===== src/rtl/arb_req_pkg.sv =====
// -----------------------------------------------------------------------------
// arb_req_pkg
//   Shared types and default widths for the arbiter requester agent.
//   - arb_req_state_e : requester FSM state encoding (IDLE, REQ, XFER).
//   - ARB_REQ_DATA_W  : default beat data width.
//   - ARB_REQ_LEN_W   : default burst length field width (beats minus one).
// -----------------------------------------------------------------------------
package arb_req_pkg;

    localparam int ARB_REQ_DATA_W = 8;
    localparam int ARB_REQ_LEN_W  = 4;

    typedef enum logic [1:0] {
        IDLE = 2'd0,
        REQ  = 2'd1,
        XFER = 2'd2
    } arb_req_state_e;

endpackage


===== src/rtl/arb_req_timer.sv =====
// -----------------------------------------------------------------------------
// arb_req_timer
//   Saturating count of consecutive no-grant cycles spent waiting in REQ.
//   Only instantiated when ARB_REQ_TIMEOUT_EN is defined.
//
// Ports:
//   clk    in   clock, rising edge
//   rst    in   asynchronous active-low reset
//   clr    in   restart the count (command accepted or beat transferred)
//   inc    in   one more no-grant cycle; saturates at WAIT_MAX
//   expire out  count has reached WAIT_MAX-1, so this no-grant cycle is the
//               last one tolerated
// -----------------------------------------------------------------------------
module arb_req_timer
    import arb_req_pkg::*;
#(
    parameter int WAIT_MAX = 15
) (
    input  logic clk,
    input  logic rst,
    input  logic clr,
    input  logic inc,
    output logic expire
);

    localparam int CNT_W = $clog2(WAIT_MAX + 1);

    logic [CNT_W-1:0] wait_cnt_q;
    logic [CNT_W-1:0] wait_cnt_d;

    always_comb begin
        wait_cnt_d = wait_cnt_q;
        if (clr) begin
            wait_cnt_d = '0;
        end else if (inc && (wait_cnt_q != CNT_W'(WAIT_MAX))) begin
            wait_cnt_d = wait_cnt_q + CNT_W'(1);
        end
    end

    assign expire = (wait_cnt_q == CNT_W'(WAIT_MAX - 1));

    always_ff @(posedge clk or negedge rst) begin
        if (!rst) begin
            wait_cnt_q <= '0;
        end else begin
            wait_cnt_q <= wait_cnt_d;
        end
    end

endmodule


===== src/rtl/arb_requester.sv =====
// -----------------------------------------------------------------------------
// arb_requester
//   Requester-side agent for the two-way req/gnt arbiter. Takes a burst
//   command (start data, length) and raises req; every cycle in which gnt is
//   high while a burst is pending transfers one beat whose data is the start
//   value plus the beat index. If the arbiter drops gnt mid-burst, req stays
//   up and the burst resumes at the next unsent beat.
//
//   Optional feature (macro ARB_REQ_TIMEOUT_EN): abort a burst after WAIT_MAX
//   consecutive no-grant cycles in REQ and raise the sticky timeout_err,
//   which is cleared by the next accepted command. Without the macro the
//   requester waits indefinitely and timeout_err is tied low.
//
// Ports:
//   clk          in   clock, rising edge
//   rst          in   asynchronous active-low reset
//   cmd_valid    in   command offered
//   cmd_ready    out  high in IDLE; command accepted on cmd_valid&&cmd_ready
//   cmd_data     in   data of beat 0
//   cmd_len      in   burst length minus one
//   req          out  registered request to the arbiter
//   gnt          in   grant from the arbiter
//   bus_valid    out  a beat transfers this cycle (combinational on gnt)
//   bus_data     out  beat data
//   bus_last     out  final beat of the burst, qualified by bus_valid
//   busy         out  FSM not in IDLE
//   timeout_err  out  sticky abort flag
// -----------------------------------------------------------------------------
module arb_requester
    import arb_req_pkg::*;
#(
    parameter int DATA_W   = ARB_REQ_DATA_W,
    parameter int LEN_W    = ARB_REQ_LEN_W,
    parameter int WAIT_MAX = 15
) (
    input  logic              clk,
    input  logic              rst,
    input  logic              cmd_valid,
    output logic              cmd_ready,
    input  logic [DATA_W-1:0] cmd_data,
    input  logic [LEN_W-1:0]  cmd_len,
    output logic              req,
    input  logic              gnt,
    output logic              bus_valid,
    output logic [DATA_W-1:0] bus_data,
    output logic              bus_last,
    output logic              busy,
    output logic              timeout_err
);

    if (WAIT_MAX < 1) begin : g_bad_wait_max
        $error("arb_requester: WAIT_MAX must be >= 1");
    end

    arb_req_state_e    state_q;
    arb_req_state_e    state_d;
    logic              req_q;
    logic              req_d;
    logic [LEN_W-1:0]  beat_cnt_q;
    logic [LEN_W-1:0]  beat_cnt_d;
    logic [LEN_W-1:0]  len_q;
    logic [LEN_W-1:0]  len_d;
    logic [DATA_W-1:0] data_q;
    logic [DATA_W-1:0] data_d;

    logic in_burst;
    logic fire;
    logic last_beat;

`ifdef ARB_REQ_TIMEOUT_EN
    logic timer_clr;
    logic timer_inc;
    logic timer_expire;
    logic timeout_err_q;
    logic timeout_err_d;
`endif

    // A grant only counts while a burst is pending; a grant still high in
    // the first IDLE cycle after the last beat is not a beat.
    assign in_burst  = (state_q == REQ) || (state_q == XFER);
    assign fire      = in_burst && gnt;
    assign last_beat = (beat_cnt_q == len_q);

    assign cmd_ready = (state_q == IDLE);
    assign busy      = (state_q != IDLE);
    assign req       = req_q;
    assign bus_valid = fire;
    assign bus_last  = fire && last_beat;
    assign bus_data  = data_q + DATA_W'(beat_cnt_q);

    always_comb begin
        state_d    = state_q;
        req_d      = req_q;
        beat_cnt_d = beat_cnt_q;
        data_d     = data_q;
        len_d      = len_q;
`ifdef ARB_REQ_TIMEOUT_EN
        timer_clr     = 1'b0;
        timer_inc     = 1'b0;
        timeout_err_d = timeout_err_q;
`endif
        case (state_q)
            IDLE: begin
                req_d = 1'b0;
                if (cmd_valid) begin
                    data_d     = cmd_data;
                    len_d      = cmd_len;
                    beat_cnt_d = '0;
                    state_d    = REQ;
                    req_d      = 1'b1;
`ifdef ARB_REQ_TIMEOUT_EN
                    timer_clr     = 1'b1;
                    timeout_err_d = 1'b0;
`endif
                end
            end
            REQ, XFER: begin
                req_d = 1'b1;
                if (gnt) begin
                    if (last_beat) begin
                        state_d = IDLE;
                        req_d   = 1'b0;
                    end else begin
                        beat_cnt_d = beat_cnt_q + LEN_W'(1);
                        state_d    = XFER;
`ifdef ARB_REQ_TIMEOUT_EN
                        timer_clr = 1'b1;
`endif
                    end
                end else if (state_q == XFER) begin
                    // Preempted: keep req up and hold beat_cnt so the next
                    // grant resumes at the first unsent beat.
                    state_d = REQ;
`ifdef ARB_REQ_TIMEOUT_EN
                end else begin
                    if (timer_expire) begin
                        state_d       = IDLE;
                        req_d         = 1'b0;
                        timeout_err_d = 1'b1;
                    end else begin
                        timer_inc = 1'b1;
                    end
`endif
                end
            end
            default: begin
                state_d = IDLE;
                req_d   = 1'b0;
            end
        endcase
    end

    always_ff @(posedge clk or negedge rst) begin
        if (!rst) begin
            state_q    <= IDLE;
            req_q      <= 1'b0;
            beat_cnt_q <= '0;
            data_q     <= '0;
            len_q      <= '0;
        end else begin
            state_q    <= state_d;
            req_q      <= req_d;
            beat_cnt_q <= beat_cnt_d;
            data_q     <= data_d;
            len_q      <= len_d;
        end
    end

`ifdef ARB_REQ_TIMEOUT_EN
    always_ff @(posedge clk or negedge rst) begin
        if (!rst) begin
            timeout_err_q <= 1'b0;
        end else begin
            timeout_err_q <= timeout_err_d;
        end
    end

    arb_req_timer #(
        .WAIT_MAX (WAIT_MAX)
    ) u_timer (
        .clk    (clk),
        .rst    (rst),
        .clr    (timer_clr),
        .inc    (timer_inc),
        .expire (timer_expire)
    );

    assign timeout_err = timeout_err_q;
`else
    assign timeout_err = 1'b0;
`endif

endmodule

===== config.mk =====
export PLATFORM = asap7
export DESIGN_NAME = arb_requester
export DESIGN_NICKNAME = d
export VERILOG_FILES = /design/src/rtl/arb_req_pkg.sv /design/src/rtl/arb_req_timer.sv /design/src/rtl/arb_requester.sv
export SDC_FILE = /design/constraint.sdc
export NUM_CORES = 1
export LEC_CHECK = 0
export BUFFER_PORTS_ARGS = -buffer_cell BUFx2_ASAP7_75t_R
export CAP_MARGIN = 30
export CORE_ASPECT_RATIO = 0.75
export CORE_UTILIZATION = 39
export CORNER = TC
export CTS_CLUSTER_DIAMETER = 5
export DETAILED_ROUTE_END_ITERATION = 8
export PLACE_DENSITY_LB_ADDON = 0.15
export SLEW_MARGIN = 20
export SYNTH_ARGS = -nofsm -noshare
export SYNTH_HDL_FRONTEND = slang
export SYNTH_SLANG_ARGS = --single-unit
export TNS_END_PERCENT = 20

===== constraint.sdc =====
# times in ps, capacitances in fF
create_clock -name clk -period 600 [get_ports clk]
set_clock_uncertainty 20 [all_clocks]
set_input_delay 120 -clock clk [delete_from_list [all_inputs] [get_ports clk]]
set_output_delay 120 -clock clk [all_outputs]
set_load 5 [all_outputs]

==> metrics.md, run 1 <==
| Metric | Value |
|---|---|
| Post-layout instance count excluding filler cells | `194` |
| Largest net degree at the start of global routing | `26` |
| Post-detailed-routing wire length | `285 um` |
| Routability congestion estimate from global placement | `0.463` |
| Synthesis-to-layout area growth | `22.8%` |
| Data required time at the worst endpoint | `460 ps` |
| Unrepaired setup endpoints after global routing | `false` |
| Period Utilization, post-route | `89.9%` |
| Leading cell types by total area after synthesis | `DFFASRHQNx1 44%, AO21x1 9.1%, XOR2x2 8.9%, NOR2x1 8.1%, INVx1 3.2%` |
| Final count of negative-setup-slack endpoints | `0` |
| Average cell area after synthesis | `0.148 um2` |
| Clk sink count | `19` |
| Final worst path period need | `540 ps` |
| Max capacitance violation total | `0` |
| Starting density of the core | `40.7%` |
| Hold-fix buffer count after cts | `0` |
| Outcome | `finished, final reports clean` |
| Critical Path Source Type | `flop` |
| Number of placement rows | `20` |
| Number of vias after detailed routing | `1081` |
| Biggest area consumer among synthesized cells | `DFFASRHQNx1` |
| Top_reg_cell synth | `DFFASRHQNx1` |
| Total negative slack | `0 ps` |
| Layout Utilization | `50.0%` |
| Initial DRC count | `8` |
| Avg WL per Cell | `1.47 um` |
| Category of the worst setup path capture point | `output port` |
| Worst-Skew Late Latency | `47 ps` |
| Arrival @ worst endpoint | `400 ps` |
| Maximum ir drop on the vdd rail | `2620 uV` |
| Y dimension of the die | `7.59 um` |
| Final layout net count | `172` |
| Maximum clock frequency | `1850 MHz` |
| Sequential fraction of the synthesis area | `44.3%` |
| WL M3 | `123 um` |
| Area inside the core boundary | `39.9 um2` |
| Slew of the pin with the lowest slew margin | `219 ps` |
| DRC violation count after routing | `0` |
| Detail-routed via count per cell | `5.57` |
| Detailed-placement wirelength estimate | `211 um` |
| Yosys warns | `1` |
| Remaining antenna violation count | `0` |
| Final Hold Viols | `0` |
| M4 wire length | `20 um` |
| I/O pin count | `30` |
| Highest routed metal layer | `M5` |
| Final max-slew violation count | `0` |
| Fraction of layout cells with a size suffix above 1 | `35.1%` |
| Peak fanout along the critical path | `7` |
| Count of mapped cells out of synthesis | `110` |
| Full die area | `71.8 um2` |
| Clock tree root driver cell | `BUFx2` |
| Hold Path Class | `input port to asynchronous set/reset pin` |
| Antenna cells | `0` |
| Number of placed instances with taps included | `190` |
| Worst-path clk slew | `33 ps` |
| M2 wire length | `121 um` |
| Post-cts gate resize count | `0` |
| Area fraction of the dominant cell type after synthesis | `44.3%` |
| GR Overflow Total | `0` |
| Fill count | `224` |
| Number of levels the H-tree was split into | `1` |
| Multi-input combinational cell area | `7.87 um2` |
| Router iterations before antenna repair | `2` |
| Worst relative slew slack | `31.5%` |
| PortBufs | `28` |
| First-pass GRT wire length | `469 um` |
| Total power per unit cell area | `13200 nW/um2` |
| Classification of the worst setup path | `flop to output port` |
| Post-CTS repair timing setup buffer count | `0` |
| FF+latch count, synth | `19` |
| Post-synthesis instance area | `16.3 um2` |
| Overall fraction of global-route tracks in use | `5.19%` |
| Cell leakage power | `12.0 nW` |
| Die X-Extent | `9.46 um` |
| Most common cell in the synthesized netlist | `DFFASRHQNx1` |
| Area occupied by registers | `7.20 um2` |
| TritonCTS clock tree | `done` |
| Maximum number of buffers from clock root to sink | `2` |
| Number of buffers created by CTS | `3` |
| Share of synthesized flip-flops with an asynchronous set or reset | `100%` |
| Leading cell types by count after synthesis | `19 x DFFASRHQNx1, 17 x AO21x1, 15 x NOR2x1` |
| Via count of the first global-routing pass | `1052` |
| Count of unique library cells instantiated by Yosys | `25` |
## final timing paths
check	startpoint	to	slack [ps]	depth (start not counted)
hold reg to reg	len_q[2]	len_q[2]	59	2
min in group clk	len_q[2]	len_q[2]	59	2
setup / recovery	beat_cnt_q[0]	bus_data[7]	60	8
setup reg to reg	beat_cnt_q[0]	beat_cnt_q[2]	311	4
max in group asynchronous	rst	data_q[5]	479	1
hold / removal	rst	state_q[1]	57	1
## routing by layer
metal  GRT usage (%)  vias to the layer above
M2              12.0                      586
M6                 0                        0
M1                 -                      416
M7                 0                        -
M4              2.30                       22
M3              9.16                       57
M5              2.29                        0
## registers in the layout, summed over array words and instances (netlist names)
register and count:
state_q 2, data_q 8, len_q 4, req 1
beat_cnt_q 4
## where the power goes
group          total (W)  switching, W  internal (W)
registers      0.0000835     0.0000226     0.0000609
logic           0.000162     0.0000848     0.0000775
clock network  0.0000188     0.0000119    0.00000682
## cell usage in the layout (no fill, tap or decap), drive strengths merged, types with 2 or more instances in the layout
| master | count |
|---|---|
| BUF | 32 |
| DFFASRHQN | 19 |
| TIEHI | 19 |
| AO21 | 17 |
| NOR2 | 15 |
| INV | 12 |
| XOR2 | 10 |
| MAJ | 4 |
| AND2 | 4 |
| AND3 | 4 |
| XNOR2 | 3 |
| OR4 | 2 |
| NAND2 | 2 |
| AO32 | 2 |
## cell type report
cell class | instances | share of cell area [%]
clock buffers | 4 | 1.46
inverters | 12 | 2.63
multi-input cells | 71 | 39.4
flip-flops and latches | 19 | 36.1
well taps | 40 | 5.84
tie cells | 20 | 4.38
repair buffers | 28 | 10.2
## logic make-up (layout without fill, tap and decap cells)
| logic type | count (synthesis) | count (layout) | synth area share, % |
|---|---|---|---|
| flops | 19 | 19 | 44.3 |
| simple gates | 31 | 31 | 17.6 |
| compound gates | 22 | 22 | 13.4 |
| other cells | 2 | 20 | 0.538 |
| buf+inv | 18 | 44 | 6.81 |
| fa+ha+maj | 5 | 5 | 4.48 |
| xor+xnor | 13 | 13 | 12.9 |
## critical path, cell delays in order, from the launching register on
cell and delay (ps):
DFFASRHQNx1 94, OR2x4 46, INVx1 14, FAx1 25, MAJx2 35, MAJx2 34
OR4x1 42, XOR2x2 35, BUFx2 26
## stage by stage
| step | cell area, um2 | hold WS (ps) | worst slack [ps] | power, W |
|---|---|---|---|---|
| after detailed placement | 19.7 | 60.4 | 117 | 0.000248 |
| final | 20.0 | 57.4 | 60.4 | 0.000265 |
| after global placement | 19.7 | 60.3 | 122 | 0.000248 |
| after global routing | 20.0 | 58.6 | 49.6 | 0.000275 |
| after floorplan | 17.1 | 56.5 | 156 | 0.000222 |
| after CTS | 20.0 | 58.3 | 60.2 | 0.000266 |
Power figures use the tool's default switching activity.
==> run 2, diff against run 1 <==
==> constraint.sdc (replaced) <==
# times in ps, capacitances in fF
create_clock -name clk -period 600 [get_ports clk]
set_clock_uncertainty 20 [all_clocks]
set_input_delay 90 -clock clk [delete_from_list [all_inputs] [get_ports clk]]
set_output_delay 90 -clock clk [all_outputs]
set_load 5 [all_outputs]
==> metrics.md, run 2 (same netlist as run 1, synthesis figures left out) <==
| Metric | Value |
|---|---|
| Fraction of power consumed by sequential logic | `31.6%` |
| Outcome | `finished, final reports clean` |
| Unrepaired setup endpoints after global routing | `false` |
| Placed inst area | `19.7 um2` |
| Worst-Skew Late Latency | `46 ps` |
| Detail-routed via count per cell | `5.49` |
| PortBufs | `28` |
| Final Hold Viols | `0` |
| Number of vias after detailed routing | `1066` |
| DRC violation count after routing | `0` |
| Full die area | `71.8 um2` |
| Sw frac | `45.1%` |
| Peak fanout along the critical path | `7` |
| Registers with the highest flip-flop counts | `data_q x8, beat_cnt_q x4, len_q x4` |
| Starting density of the core | `40.7%` |
| Avg WL per Cell | `1.49 um` |
| Category of the worst setup path capture point | `output port` |
| GR Overflow Total | `0` |
| Final worst path period need | `508 ps` |
| Final count of negative-setup-slack endpoints | `0` |
| Clock tree root driver cell | `BUFx2` |
| Worst slack on hold paths | `29.2 ps` |
| M4 wire length | `20 um` |
| Clock group share of total power | `6.9%` |
| Die X-Extent | `9.46 um` |
| Worst relative slew slack | `30.9%` |
| Initial DRC count | `40` |
| Hold Path Class | `input port to asynchronous set/reset pin` |
| Leading cell types in the layout, fill and taps excluded | `32 x BUFx2, 19 x DFFASRHQNx1, 19 x TIEHIx1` |
| Overall fraction of global-route tracks in use | `5.29%` |
| Total power per unit cell area | `13200 nW/um2` |
| Number of placement rows | `20` |
| Worst-path clk slew | `34 ps` |
| Clk sink count | `19` |
| WL M3 | `124 um` |
| Fraction of layout cells with a size suffix above 1 | `35.1%` |
| Routability congestion estimate from global placement | `0.463` |
| Sequence of cells on the critical path | `OR2x4 -> INVx1 -> FAx1 -> MAJx2 -> MAJx2 -> OR4x1 -> XOR2x2 -> BUFx2` |
| Arrival @ worst endpoint | `398 ps` |
| I/O pin count | `30` |
| Classification of the worst setup path | `flop to output port` |
| M2 wire length | `126 um` |
| Maximum clock frequency | `1970 MHz` |
| Detailed-placement wirelength estimate | `217 um` |
| Total negative slack | `0 ps` |
| Critical Path Source Type | `flop` |
| TritonCTS clock tree | `done` |
| Slowest cell on the critical path | `DFFASRHQNx1` |
| Maximum ir drop on the vdd rail | `2800 uV` |
| Max stage delay on crit path | `93 ps` |
| R2r worst-path depth | `4` |
| Post-detailed-routing wire length | `289 um` |
| Slew of the pin with the lowest slew margin | `221 ps` |
| Hold-fix buffer count after cts | `0` |
| Maximum number of buffers from clock root to sink | `2` |
| Design internal power | `0.000145 W` |
| Leading cell type in the layout, fill and taps excluded | `BUFx2` |
| Area inside the core boundary | `39.9 um2` |
| Y dimension of the die | `7.59 um` |
| Remaining antenna violation count | `0` |
| Summed area of non-filler cells in the final layout | `20.0 um2` |
| Cell leakage power | `12.0 nW` |
| Dominant cell type by count on the critical path | `MAJx2` |
| Comb power frac | `61.5%` |
| Max capacitance violation total | `0` |
| First-pass GRT wire length | `477 um` |
| Post-CTS repair timing setup buffer count | `0` |
| Number of levels the H-tree was split into | `1` |
| Period Utilization, post-route | `84.7%` |
| Register name with the most flops | `data_q` |
| Data required time at the worst endpoint | `490 ps` |
| Largest net degree at the start of global routing | `26` |
| Router iterations before antenna repair | `2` |
| Net load switching power | `0.000119 W` |
| Post-cts gate resize count | `0` |
| Final max-slew violation count | `0` |
| Via count of the first global-routing pass | `1052` |
| Final layout net count | `172` |
| Synthesis-to-layout area growth | `22.8%` |
| Antenna cells | `0` |
| Number of buffers created by CTS | `3` |
| Max reg flops | `8` |
[run 2: per-layer routing]
layer / track usage (%) / part of all wire (%) / vias up
M6: 0 / 0 / 0
M5: 2.11 / 6.2 / 0
M7: 0 / 0 / -
M1: - / - / 416
M3: 9.29 / 43 / 55
M2: 12.3 / 44 / 573
M4: 2.53 / 6.9 / 22
[run 2: power by group through the flow]
stage / clock network (W) / registers, W / logic (W)
after floorplan: 0 / 0.0000801 / 0.000142
after global placement: 0 / 0.0000849 / 0.000163
after detailed placement: 0 / 0.0000853 / 0.000163
after CTS: 0.0000188 / 0.0000839 / 0.000164
after global routing: 0.0000198 / 0.0000856 / 0.000169
final: 0.0000184 / 0.0000836 / 0.000163
[run 2: worst paths after layout]
path                               startpoint            end  slack (ps)
worst max-delay path            beat_cnt_q[0]    bus_data[7]          92
worst min-delay path                      rst  beat_cnt_q[2]          29
worst max register to register  beat_cnt_q[3]  beat_cnt_q[3]         303
worst min register to register      data_q[7]      data_q[7]          59
max in group asynchronous                 rst      data_q[5]         507
min in group clk                  cmd_data[4]      data_q[4]          38
[run 2: final cells by class]
class | count | area, um2
clock buffer | 4 | 0.292
fill | 218 | 20.0
inverter | 12 | 0.525
multi-input combinational | 71 | 7.87
sequential | 19 | 7.20
tap | 40 | 1.17
tie | 20 | 0.875
timing repair buffer | 28 | 2.04
[run 2: worst max-delay path, delay by kind of cell (launching register included)]
family / cells / cell delay (ps)
buffers and inverters: 2 / 40
DFF: 1 / 93
adders and majority gates: 3 / 95
and+or+nand+nor: 2 / 88
xor gates and xnor gates: 1 / 35
[run 2: through the flow]
stage / std cells / power [W] / setup slack, ps / util (%)
CTS: 194 / 0.000267 / 90.2 / 50.0
global route: 194 / 0.000275 / 78.1 / 50.0
floorplan: 128 / 0.000222 / 186 / -
detailed placement: 190 / 0.000249 / 147 / 49.3
finish: 194 / 0.000265 / 92.1 / 50.0
global placement: 190 / 0.000248 / 152 / 49.3
==> run 3, diff against run 2 <==
ABC_AREA = 1   (was unset)
clock period = 460 ps   (was 600 ps; I/O delays follow)
==> metrics.md, run 3 <==
| Metric | Value |
|---|---|
| Clock group share of total power | `6.3%` |
| Max capacitance violation total | `0` |
| Number of vias after detailed routing | `1150` |
| R2r worst-path depth | `6` |
| Post-detailed-routing wire length | `293 um` |
| Synthesis-to-layout area growth | `20.6%` |
| Summed area of non-filler cells in the final layout | `22.2 um2` |
| Maximum ir drop on the vdd rail | `3410 uV` |
| Design internal power | `0.000191 W` |
| Final max-slew violation count | `0` |
| First-pass GRT wire length | `514 um` |
| PortBufs | `28` |
| Registers with the highest flip-flop counts | `data_q x8, beat_cnt_q x4, len_q x4` |
| Post-synthesis instance area | `18.4 um2` |
| Largest net degree at the start of global routing | `27` |
| Area fraction of the dominant cell type after synthesis | `39.2%` |
| Via count of the first global-routing pass | `1196` |
| Sequential fraction of the synthesis area | `39.2%` |
| Register name with the most flops | `data_q` |
| Die X-Extent | `9.93 um` |
| Number of placement rows | `21` |
| Number of levels the H-tree was split into | `1` |
| Count of unique library cells instantiated by Yosys | `27` |
| Initial DRC count | `11` |
| Critical Path Source Type | `flop` |
| Maximum number of buffers from clock root to sink | `2` |
| FF+latch count, synth | `19` |
| Unrepaired setup endpoints after global routing | `false` |
| Hold Path Class | `input port to asynchronous set/reset pin` |
| Arithmetic-cell share of the synthesized area counting full adders, half adders and majority gates | `1.11%` |
| Top_reg_cell synth | `DFFASRHQNx1` |
| Total negative slack | `0 ps` |
| Arrival @ worst endpoint | `350 ps` |
| Final worst path period need | `439 ps` |
| TritonCTS clock tree | `done` |
| Remaining antenna violation count | `0` |
| Fraction of layout cells with a size suffix above 1 | `30.1%` |
| Maximum clock frequency | `2280 MHz` |
| Period Utilization, post-route | `95.3%` |
| Largest family of logic cells by synthesized area | `simple AND/OR/NAND/NOR gates` |
| Antenna cells | `0` |
| Net load switching power | `0.000183 W` |
| Final layout net count | `194` |
| Comb power frac | `64.7%` |
| Overall fraction of global-route tracks in use | `5.20%` |
| Final Hold Viols | `0` |
| Sw frac | `48.9%` |
| Full die area | `78.8 um2` |
| Origin of the critical flop-to-flop path | `beat_cnt_q[2]` |
| Fraction of power consumed by sequential logic | `29.0%` |
| Worst-Skew Late Latency | `46 ps` |
| Leading cell types in the layout, fill and taps excluded | `32 x BUFx2, 21 x NOR2x1, 19 x DFFASRHQNx1, 19 x TIEHIx1, 17 x INVx1` |
| Area inside the core boundary | `44.7 um2` |
| Max reg flops | `8` |
| Cell leakage power | `13.6 nW` |
| Leading cell type in the layout, fill and taps excluded | `BUFx2` |
| Detail-routed via count per cell | `5.28` |
| Slew of the pin with the lowest slew margin | `103 ps` |
| GR Overflow Total | `0` |
| Y dimension of the die | `7.94 um` |
| Routability congestion estimate from global placement | `0.499` |
| Average cell area after synthesis | `0.139 um2` |
| Classification of the worst setup path | `flop to output port` |
| Final count of negative-setup-slack endpoints | `0` |
| Yosys warns | `1` |
| Clock tree root driver cell | `BUFx2` |
| Outcome | `finished, final reports clean` |
| Detailed-placement wirelength estimate | `238 um` |
| Area fraction in and, or, nand and nor cells after synthesis | `21.2%` |
| Avg WL per Cell | `1.34 um` |
| Compound-Gate Fraction of Synth Area | `16.2%` |
| I/O pin count | `30` |
| Placed inst area | `21.8 um2` |
| Total power per unit cell area | `16900 nW/um2` |
| DRC violation count after routing | `0` |
| Most common cell in the synthesized netlist | `NOR2x1` |
| Worst-path clk slew | `32 ps` |
| Starting density of the core | `41.1%` |
| Layout Utilization | `49.6%` |
| Number of buffers created by CTS | `3` |
| Share of synthesized flip-flops with an asynchronous set or reset | `100%` |
| Peak fanout along the critical path | `6` |
| Count of mapped cells out of synthesis | `132` |
| Clk sink count | `19` |
| Register-to-register path setup slack | `161 ps` |
| Biggest area consumer among synthesized cells | `DFFASRHQNx1` |
| Worst R2R End | `beat_cnt_q[3]` |
| Parity-gate share of the synthesized area counting xor and xnor cells | `13.4%` |
| Leading cell types by count after synthesis | `21 x NOR2x1, 19 x DFFASRHQNx1, 17 x INVx1` |
| Post-cts gate resize count | `0` |
| Category of the worst setup path capture point | `output port` |
| Worst relative slew slack | `67.7%` |
| Router iterations before antenna repair | `2` |
| Data required time at the worst endpoint | `371 ps` |
| Leading cell types by total area after synthesis | `DFFASRHQNx1 39%, NOR2x1 10%, AO21x1 6.7%, XOR2x2 6.1%, INVx1 4.0%` |
run 3: changes by cell type in the layout (fill, tap and decap cells not counted), sizes merged, moves of 3 or more:
cell and change:
MAJ -4, NOR2 +8, NAND2 +7, AOI21 +5, XOR2 -3, OAI21 +5
INV +6, XNOR2 +5
run 3: worst max-delay path, cell delays in order (launching register included):
cell         delay, ps
DFFASRHQNx1         89
INVx1               40
FAx1                41
INVx1               24
NAND3x1             28
NAND2x1             18
XOR2x2              35
BUFx2               26
run 3: final cells by class:
cell class	instances	area, um2
tie cells	20	0.875
inverters	18	0.816
flip-flops and latches	19	7.20
clock buffers	4	0.292
multi-input cells	85	9.54
fillers	259	22.5
repair buffers	30	2.22
well taps	42	1.22
run 3: what timing repair did:
action | in CTS | in global routing
setup endpoints to repair | 2 | 0
setup buffers | 1 | 0
hold buffers | 0 | 0
run 3: worst max-delay path by stage:
stage	from	end	slack, ps	cells past startpoint
6_report	beat_cnt_q[1]	bus_data[4]	21	7
5_1_grt	beat_cnt_q[1]	bus_data[4]	2	7
4_1_cts	beat_cnt_q[1]	bus_data[4]	18	7
3_5_place_dp	beat_cnt_q[0]	bus_data[4]	52	9
3_3_place_gp	beat_cnt_q[0]	bus_data[4]	60	9
2_1_floorplan	beat_cnt_q[0]	bus_data[4]	87	8
run 3: stage by stage:
stage                     instances  hold WS, ps  worst slack (ps)  total power (W)
after floorplan                 150         27.8              86.7         0.000315
after global placement          213         58.9              59.8         0.000350
after detailed placement        213         59.7              52.4         0.000352
after CTS                       218         7.43              17.6         0.000377
after global routing            218         6.71              1.65         0.000390
final                           218         6.94              21.4         0.000374
run 3: metal layers:
metal / wire [um] / share of wire [%] / global-route usage, % / vias to the layer above
M7: 0 / 0 / 0 / -
M6: 0 / 0 / 0 / 0
M5: 22 / 7.5 / 2.93 / 0
M4: 19 / 6.5 / 1.49 / 25
M3: 135 / 46 / 10.0 / 51
M2: 116 / 40 / 11.2 / 613
M1: - / - / - / 461
run 3: kinds of logic after synthesis:
group / after synthesis
other cells: 2
xor+xnor: 15
simple gates: 40
compound gates: 29
fa+ha+maj: 1
flops: 19
buf+inv: 26
run 3: power by group through the flow:
stage / Clock, W / Combinational [W] / Sequential, W
floorplan: 0 / 0.000214 / 0.000101
global placement: 0 / 0.000238 / 0.000112
detailed placement: 0 / 0.000240 / 0.000112
CTS: 0.0000240 / 0.000244 / 0.000109
global route: 0.0000258 / 0.000253 / 0.000111
finish: 0.0000236 / 0.000242 / 0.000108
